==> config.mk <==
export PLATFORM = ihp-sg13g2
export DESIGN_NAME = axis_compress_verb
export DESIGN_NICKNAME = d
export VERILOG_FILES = /design/src/rtl/axis_compress_verb.sv
export SDC_FILE = /design/constraint.sdc
export NUM_CORES = 1
export LEC_CHECK = 0
export BUFFER_PORTS_ARGS = -buffer_cell sg13g2_buf_1
export CAP_MARGIN = 20
export CORE_ASPECT_RATIO = 0.8
export CORE_MARGIN = 24
export CORE_UTILIZATION = 47
export DETAILED_ROUTE_END_ITERATION = 16
export GPL_TIMING_DRIVEN = 0
export HOLD_SLACK_MARGIN = 0.02
export PLACE_DENSITY = 0.72
export SLEW_MARGIN = 5
export SYNTH_ARGS = -nofsm -noshare
export SYNTH_HDL_FRONTEND = slang
export SYNTH_SLANG_ARGS = --single-unit
==> constraint.sdc <==
create_clock -name aclk -period 2 [get_ports aclk]
set_clock_uncertainty 0.15 [all_clocks]
set_input_delay 0.1 -clock aclk [delete_from_list [all_inputs] [get_ports aclk]]
set_output_delay 0.1 -clock aclk [all_outputs]
set_load 0.03 [all_outputs]
==> src/rtl/axis_compress_verb.sv <==
// -----------------------------------------------------------------------------
// axis_compress_verb
//
// Run-length compressor for AXI-stream address streams. Each incoming beat on
// the unzip side is an ASIZE-bit address. Runs of addresses that each equal the
// previous address plus STEP (modulo 2^ASIZE) collapse into one record on the
// zip side: {start address, run length - 1}. Zip records feed the range
// uncompressor directly and expand back to the original beats and tlast.
//
// Ports
//   aclk               clock
//   aresetn            asynchronous active-low reset (async assert, sync release)
//   axis_unzip_tdata   incoming address                        [ASIZE-1:0]
//   axis_unzip_tvalid  incoming beat valid
//   axis_unzip_tlast   last beat of packet
//   axis_unzip_tready  beat accepted when tvalid && tready
//   axis_zip_tdata     record {start, length-1}                [ASIZE+LSIZE-1:0]
//   axis_zip_tvalid    record valid
//   axis_zip_tlast     last record of packet
//   axis_zip_tready    downstream ready
// -----------------------------------------------------------------------------
module axis_compress_verb #(
   parameter int ASIZE = 8,
   parameter int LSIZE = 8,
   parameter int STEP  = 1
) (
   input  logic                   aclk,
   input  logic                   aresetn,
   input  logic [ASIZE-1:0]       axis_unzip_tdata,
   input  logic                   axis_unzip_tvalid,
   input  logic                   axis_unzip_tlast,
   output logic                   axis_unzip_tready,
   output logic [ASIZE+LSIZE-1:0] axis_zip_tdata,
   output logic                   axis_zip_tvalid,
   output logic                   axis_zip_tlast,
   input  logic                   axis_zip_tready
);

   typedef enum logic [1:0] {
      S_IDLE,   // no open run
      S_RUN,    // run open in run_start/run_cnt/last_addr
      S_FLUSH   // single-beat closing record waiting in hold_addr
   } state_t;

   localparam logic [LSIZE-1:0] CNT_MAX = '1;

   state_t           state;
   logic [ASIZE-1:0] run_start;
   logic [LSIZE-1:0] run_cnt;     // beats in open run minus one
   logic [ASIZE-1:0] last_addr;
   logic [ASIZE-1:0] hold_addr;   // beat that opened the pending FLUSH record

   logic [ASIZE-1:0] expected_addr;
   logic             slot_free;
   logic             accept;
   logic             continuation;

   // Truncation to ASIZE bits makes the wrap from all-ones to zero consecutive.
   assign expected_addr = last_addr + ASIZE'(STEP);
   assign continuation  = (axis_unzip_tdata == expected_addr) && (run_cnt != CNT_MAX);
   assign slot_free     = !axis_zip_tvalid || axis_zip_tready;

   // NOTE: state resets to IDLE, which alone would raise tready during reset;
   // gating with aresetn keeps the input closed for the whole reset window.
   assign axis_unzip_tready = aresetn && (state != S_FLUSH) && slot_free;
   assign accept            = axis_unzip_tvalid && axis_unzip_tready;

   // NOTE: all state and outputs update with non-blocking assignments so every
   // read in this block sees the pre-edge value, and later loads override the
   // earlier slot-clear without ordering hazards.
   always_ff @(posedge aclk or negedge aresetn) begin
      if (!aresetn) begin
         state           <= S_IDLE;
         run_start       <= '0;
         run_cnt         <= '0;
         last_addr       <= '0;
         hold_addr       <= '0;
         axis_zip_tdata  <= '0;
         axis_zip_tvalid <= 1'b0;
         axis_zip_tlast  <= 1'b0;
      end else begin
         // Slot empties on handshake unless a load below refills it.
         if (axis_zip_tvalid && axis_zip_tready)
            axis_zip_tvalid <= 1'b0;

         unique case (state)
            S_IDLE: begin
               if (accept) begin
                  if (axis_unzip_tlast) begin
                     // Single-beat packet: emit directly, no run opened.
                     axis_zip_tvalid <= 1'b1;
                     axis_zip_tdata  <= {axis_unzip_tdata, {LSIZE{1'b0}}};
                     axis_zip_tlast  <= 1'b1;
                  end else begin
                     run_start <= axis_unzip_tdata;
                     run_cnt   <= '0;
                     last_addr <= axis_unzip_tdata;
                     state     <= S_RUN;
                  end
               end
            end

            S_RUN: begin
               if (accept) begin
                  if (continuation) begin
                     if (axis_unzip_tlast) begin
                        axis_zip_tvalid <= 1'b1;
                        axis_zip_tdata  <= {run_start, run_cnt + LSIZE'(1)};
                        axis_zip_tlast  <= 1'b1;
                        state           <= S_IDLE;
                     end else begin
                        run_cnt   <= run_cnt + LSIZE'(1);
                        last_addr <= axis_unzip_tdata;
                     end
                  end else begin
                     // Break: close the open run, the new beat starts another.
                     axis_zip_tvalid <= 1'b1;
                     axis_zip_tdata  <= {run_start, run_cnt};
                     axis_zip_tlast  <= 1'b0;
                     if (axis_unzip_tlast) begin
                        hold_addr <= axis_unzip_tdata;
                        state     <= S_FLUSH;
                     end else begin
                        run_start <= axis_unzip_tdata;
                        run_cnt   <= '0;
                        last_addr <= axis_unzip_tdata;
                     end
                  end
               end
            end

            S_FLUSH: begin
               if (slot_free) begin
                  axis_zip_tvalid <= 1'b1;
                  axis_zip_tdata  <= {hold_addr, {LSIZE{1'b0}}};
                  axis_zip_tlast  <= 1'b1;
                  state           <= S_IDLE;
               end
            end

            default: state <= S_IDLE;
         endcase
      end
   end

endmodule

# Word-level counts from Yosys, hierarchy flattened
# Cells that the tools add are included.
[op_classes]
n_addsub = 2
n_eq_ne = 16
mux = 42
bitwise_logic = 1
n_reduce_logical = 18
[ops]
columns = ["cell", "count"]
rows = [
  ["$mux 16", 6],
  ["$mux 8", 12],
  ["$pmux 16 s3", 1],
  ["$pmux 8 s2", 2],
  ["$ne 2x2->1 const B", 9],
  ["$add 8x1->8 const B", 2],
  ["$reduce_and 4->1", 4],
  ["$mux 2", 7],
  ["$mux 1", 11],
  ["$eq 8x8->1", 1],
  ["$ne 8x8->1 const B", 1],
  ["$ne 3x3->1 const B", 2],
  ["$pmux 1 s3", 2],
  ["$pmux 2 s3", 1],
  ["$reduce_and 6->1", 1],
  ["$logic_and 1x1->1", 5],
  ["$reduce_and 5->1", 1],
  ["$reduce_and 3->1", 1],
  ["$reduce_bool 3->1", 1],
  ["$eq 2x1->1 const B", 1],
  ["$eq 2x2->1 const B", 1],
  ["$logic_not 2->1", 1],
  ["$ne 2x1->1 const B", 1],
  ["$reduce_bool 2->1", 1],
  ["4 further kinds", 4],
]
[totals]
reg_bits = 52

# Logic depth before layout (Yosys ltp)
[depth]
ltp_word = 6
mapped_depth = 9
ltp_nobuf = 7

# Least setup slack after synthesis
# OpenSTA, ideal clock, no wires.
[synth_timing]
path_type = "reg-to-reg"
start = "register last_addr[3]"
end = "register axis_zip_tdata[10]"
setup_ns = 0.122
arrival_ns = 1.289
required_ns = 1.728
slack_ns = 0.439
path_stages_with_launch = 10
path_buffers = 2
cell_sequence = "dfrbpq_1 -> nand4_1 -> nor3_1 -> mux2_2 -> and2_1 -> nand3_1 -> buf_4 -> and2_1 -> buf_8 -> mux2_1"
[synth_between]
elab_chain_len = 6
elab_cells_between_ends = 8
cone_classes = "add/sub (1); eq/ne (2); mux (3); reduce/logical (2)"
[synth_lines]
columns = ["item", "line", "source"]
rows = [
  ["start: declaration", "50", "logic [ASIZE-1:0] last_addr;"],
  ["start signal: assignment", "97", "last_addr <= axis_unzip_tdata;"],
  ["start signal: assignment", "113", "last_addr <= axis_unzip_tdata;"],
  ["start signal: assignment", "126", "last_addr <= axis_unzip_tdata;"],
  ["$add 8x1->8 *", "59", "assign expected_addr = last_addr + ASIZE'(STEP);"],
  ["$eq 8x8->1 *", "60", "assign continuation = (axis_unzip_tdata == expected_addr) && (run_cnt != CNT_MAX);"],
  ["$logic_and 1x1->1 *", "60", ""],
  ["$mux 16", "105", "if (continuation) begin"],
  ["$mux 16", "104", "if (accept) begin"],
  ["$pmux 16 s3", "86", "unique case (state)"],
  ["end signal: assignment", "92", "axis_zip_tdata <= {axis_unzip_tdata, {LSIZE{1'b0}}};"],
  ["end signal: assignment", "108", "axis_zip_tdata <= {run_start, run_cnt + LSIZE'(1)};"],
  ["end signal: assignment", "118", "axis_zip_tdata <= {run_start, run_cnt};"],
  ["end: declaration", "33", "output logic [ASIZE+LSIZE-1:0] axis_zip_tdata,"],
]
# Mark *: on every way between the ends. The rest lies on a longest branch, timed or not. The select of a mux whose other input is x is not followed.
# A chain may end at the register's enable or synchronous reset.

# Worst setup path after layout
[layout_timing]
start = "register run_cnt[2]"
end = "register axis_zip_tdata[14]"
[layout_between]
elab_chain_len = 5
elab_cells_between_ends = 7
cone_classes = "eq/ne (2); mux (3); reduce/logical (2)"
[layout_lines]
columns = ["item", "line", "source"]
rows = [
  ["start: declaration", "49", "logic [LSIZE-1:0] run_cnt;"],
  ["start signal: assignment", "112", "run_cnt <= run_cnt + LSIZE'(1);"],
  ["$ne 8x8->1 *", "60", ""],
  ["$logic_and 1x1->1 *", "60", ""],
  ["$mux 16", "105", ""],
  ["$mux 16", "104", ""],
  ["$pmux 16 s3", "86", ""],
]
# Marked as above.

==> impl_results.md <==
* Status: complete, no violations
* DR pass1 iterations at 4
* Placed standard-cell area at 5510 µm²
* CP Cell Sequence: nand4_1, buf_1, nor4_2, a21oi_1, and2_1, nand3_1, buf_4, buf_4, and2_1, buf_8, buf_4, mux2_1
* N_diodes at 0
* Final instance area at 5970 µm²
* CTS clk-pin slew, worst paths at 0.06 ns
* # rows at 24
* Commonest non-fill, non-tap cells in the layout: buf_1 (63), dfrbpq_1 (47), mux2_1 (43), o21ai_1 (25), a21oi_1 (24)
* Flop pwr share at 0.647
* Final Hold Fails at 0
* Setup-failing EPs final at 0
* Cell taking the most area after synthesis: dfrbpq_1
* F_max at 525 MHz
* 1st-iter DRT viols at 186
* CTS tree: done
* Worst path arrival time at 1.88 ns
* Wire length per cell at 25.8 µm
* Fraction of the cycle the final worst path needs at 0.952
* Initial Util at 0.486
* Area Growth Syn to Fin at 16.1%
* Syn Area/Cell at 17.9 µm²
* RSZ-0062 raised after global routing: false
* Switching Power at 638 µW
* Clock buffer depth at 2
* Combinational Power Share at 0.209
* Final Non-Filler Cells at 374
* Yosys reg bits at 52
* Tap cell count at 0
* Unique masters post-synth at 30
* H-tree levels at 3
* Warnings from Yosys at 1
* IO Count at 32
* Routed Antenna Nets at 0
* Synthesized area at 5140 µm²
* Switching Share at 0.225
* Pins over their fanout limit at 0
* Fin Hold WS at 0.0425 ns
* DRC at 0
* Hold Path Class: in2reg
* Dpl cells at 339
* Post-DP HPWL at 7.08 mm
* Final core occ at 0.564
* Share of layout cells above drive strength 1 at 0.0963
* Vias at 2330
* Max_slew headroom at 0.874
* Most common cell on crit path: buf_4
* Nets at 385
* Slew @ Worst Pin at 0.317 ns
* Die area at 23300 µm²
* Post-Syn Instances at 288
* RR Startpoint: run_cnt[2]$_DFFE_PN0P_
* Crit path max-delay cell type: dfrbpq_1
* Vias in the first global route at 2378
* MaxCap Viol Count at 0
* Routed wire length at 9.66 mm
* Port-buffer cells at 31
* GRT overflow at 0
* Initial antenna violation count at 0
* Hold Startpoint: axis_unzip_tvalid
* Clock share of power at 0.144
* First-pass GRT wire length at 15.1 mm
* Peak supply drop at 7.38 mV
* Latest clock arrival within the worst-skew pair at 0.24 ns
* Final Wtd Congestion at 0.461
* Area contributors post-synth: dfrbpq_1 (50%), mux2_1 (15%), o21ai_1 (4.4%)
* CP Class: reg2reg
* Total CTS buffers at 9
* Pwr per Cell Area at 476 nW/µm²
* Post-synth top area share at 0.495
* Die Y-Extent at 142 µm
* Total track usage at 0.0576
* Post-route minimum period at 1.90 ns
* Internal power at 2200 µW
* Crit path launch: run_cnt[2]$_DFFE_PN0P_
* CTS Root Cell: buf_4
* Fill count at 562
* Synth Net Count at 301
* Post-synthesis sequential area ratio at 0.495
* Worst Path Max Fanout at 8
* Die width at 165 µm
* Clock sinks at 52
* Worst stage delay on the critical path at 0.23 ns
* Vias per inst at 6.23
* Critical Path Source Type: flop
* Commonest non-fill, non-tap cell in the layout: buf_1
* Slew Limit Fails at 0
* Core area at 10600 µm²
* Pleak at 0.323 µW
* Crit. End Element: flop
* WP data required at 1.97 ns
* Largest net degree at the start of global routing at 9
[per-stage QoR]
step | TNS, ns | total power, µW | setup WS, ns
floorplan | 0 | 2260 | 0.439
global placement | -32.57 | 2400 | -0.878
detailed placement | -5.81 | 2430 | -0.331
CTS | 0 | 2850 | 0.0191
global route | 0 | 2970 | 0.00190
finish | 0 | 2840 | 0.0967
[final cells by class]
type	count	area, µm²	area share
flip-flops and latches	52	2560	0.428
multi-input cells	203	2360	0.394
repair buffers	73	650	0.109
plain buffers	14	154	0.0258
clock buffers	9	131	0.0219
inverters	19	103	0.0173
clock inverters	4	21.8	0.00365
[final timing paths]
path / endpoint / slack, ns / cells after the start
worst max register to register: axis_zip_tdata[14]$_DFFE_PN0P_ / 0.1 / 12
worst min register to register: axis_zip_tdata[0]$_DFFE_PN0P_ / 0.16 / 2
worst min-delay path: axis_zip_tvalid$_DFF_PN0_ / 0.04 / 5
max in group asynchronous: axis_zip_tdata[12]$_DFFE_PN0P_ / 1.30 / 3
worst max-delay path: axis_zip_tdata[14]$_DFFE_PN0P_ / 0.1 / 12
min in group asynchronous: run_start[4]$_DFFE_PN0P_ / 0.09 / 2
[state kept, by name, indices dropped and copies added, names as in the netlist]
register,cells
axis_zip_tdata,16
axis_zip_tlast,1
axis_zip_tvalid,1
hold_addr,8
last_addr,8
run_cnt,8
run_start,8
state,2
[power groups by stage]
stage          combinational (µW)  sequential, µW  clock (µW)
2_1_floorplan                 330            1930           0
5_1_grt                       653            1860         461
4_1_cts                       598            1830         417
3_5_place_dp                  576            1860           0
6_report                      593            1840         410
3_3_place_gp                  552            1850           0
[cells in the mapped netlist]
master	number
or3_1	1
mux2_1	43
mux2_2	1
nand3b_1	1
nand2b_1	16
o21ai_1	25
and2_1	9
buf_4	2
dfrbpq_1	52
nor4_2	1
nand4_1	4
buf_2	3
a22oi_1	1
xnor2_1	6
nand2_2	1
or2_1	1
a21oi_1	24
nand3_1	7
nor3_2	2
nor2b_1	5
nor4_1	2
nor2_1	17
buf_8	2
nand2_1	9
a21o_1	11
and3_1	1
buf_1	7
inv_1	19
xor2_1	3
nor3_1	12
[kinds of logic after synthesis]
logic type                share of synthesized area
and+or+nand+nor                               0.158
AOI/OAI and AO/OA                             0.116
muxes                                         0.156
buffers and inverters                        0.0501
DFF                                           0.495
xor gates and xnor gates                     0.0254
[worst max-delay path, delay by kind of cell (launching register included)]
kind                   cells  cell delay [ns]
AOI/OAI and AO/OA          1             0.14
muxes                      1             0.16
DFF                        1             0.23
and+or+nand+nor            5             0.59
buffers and inverters      5             0.51
[timing repair]
item | 4_1_cts | 5_1_grt
setup endpoints to repair | 16 | 26
hold buffers | 10 | 0
gates resized for setup | 5 | 12
endpoints found under the hold margin | 27 | 0
pin swaps | 2 | 3
setup buffers | 11 | 1
[layer usage]
metal,vias to the layer above,global-route usage,part of all wire,routed length (µm)
Metal1,1208,-,-,-
Metal2,1078,0.141,0.53,5140
Metal3,44,0.0941,0.44,4280
Metal4,0,0.000977,0.025,241
Metal5,-,0,0,0
Note: power is estimated with default switching activity, not from simulation.
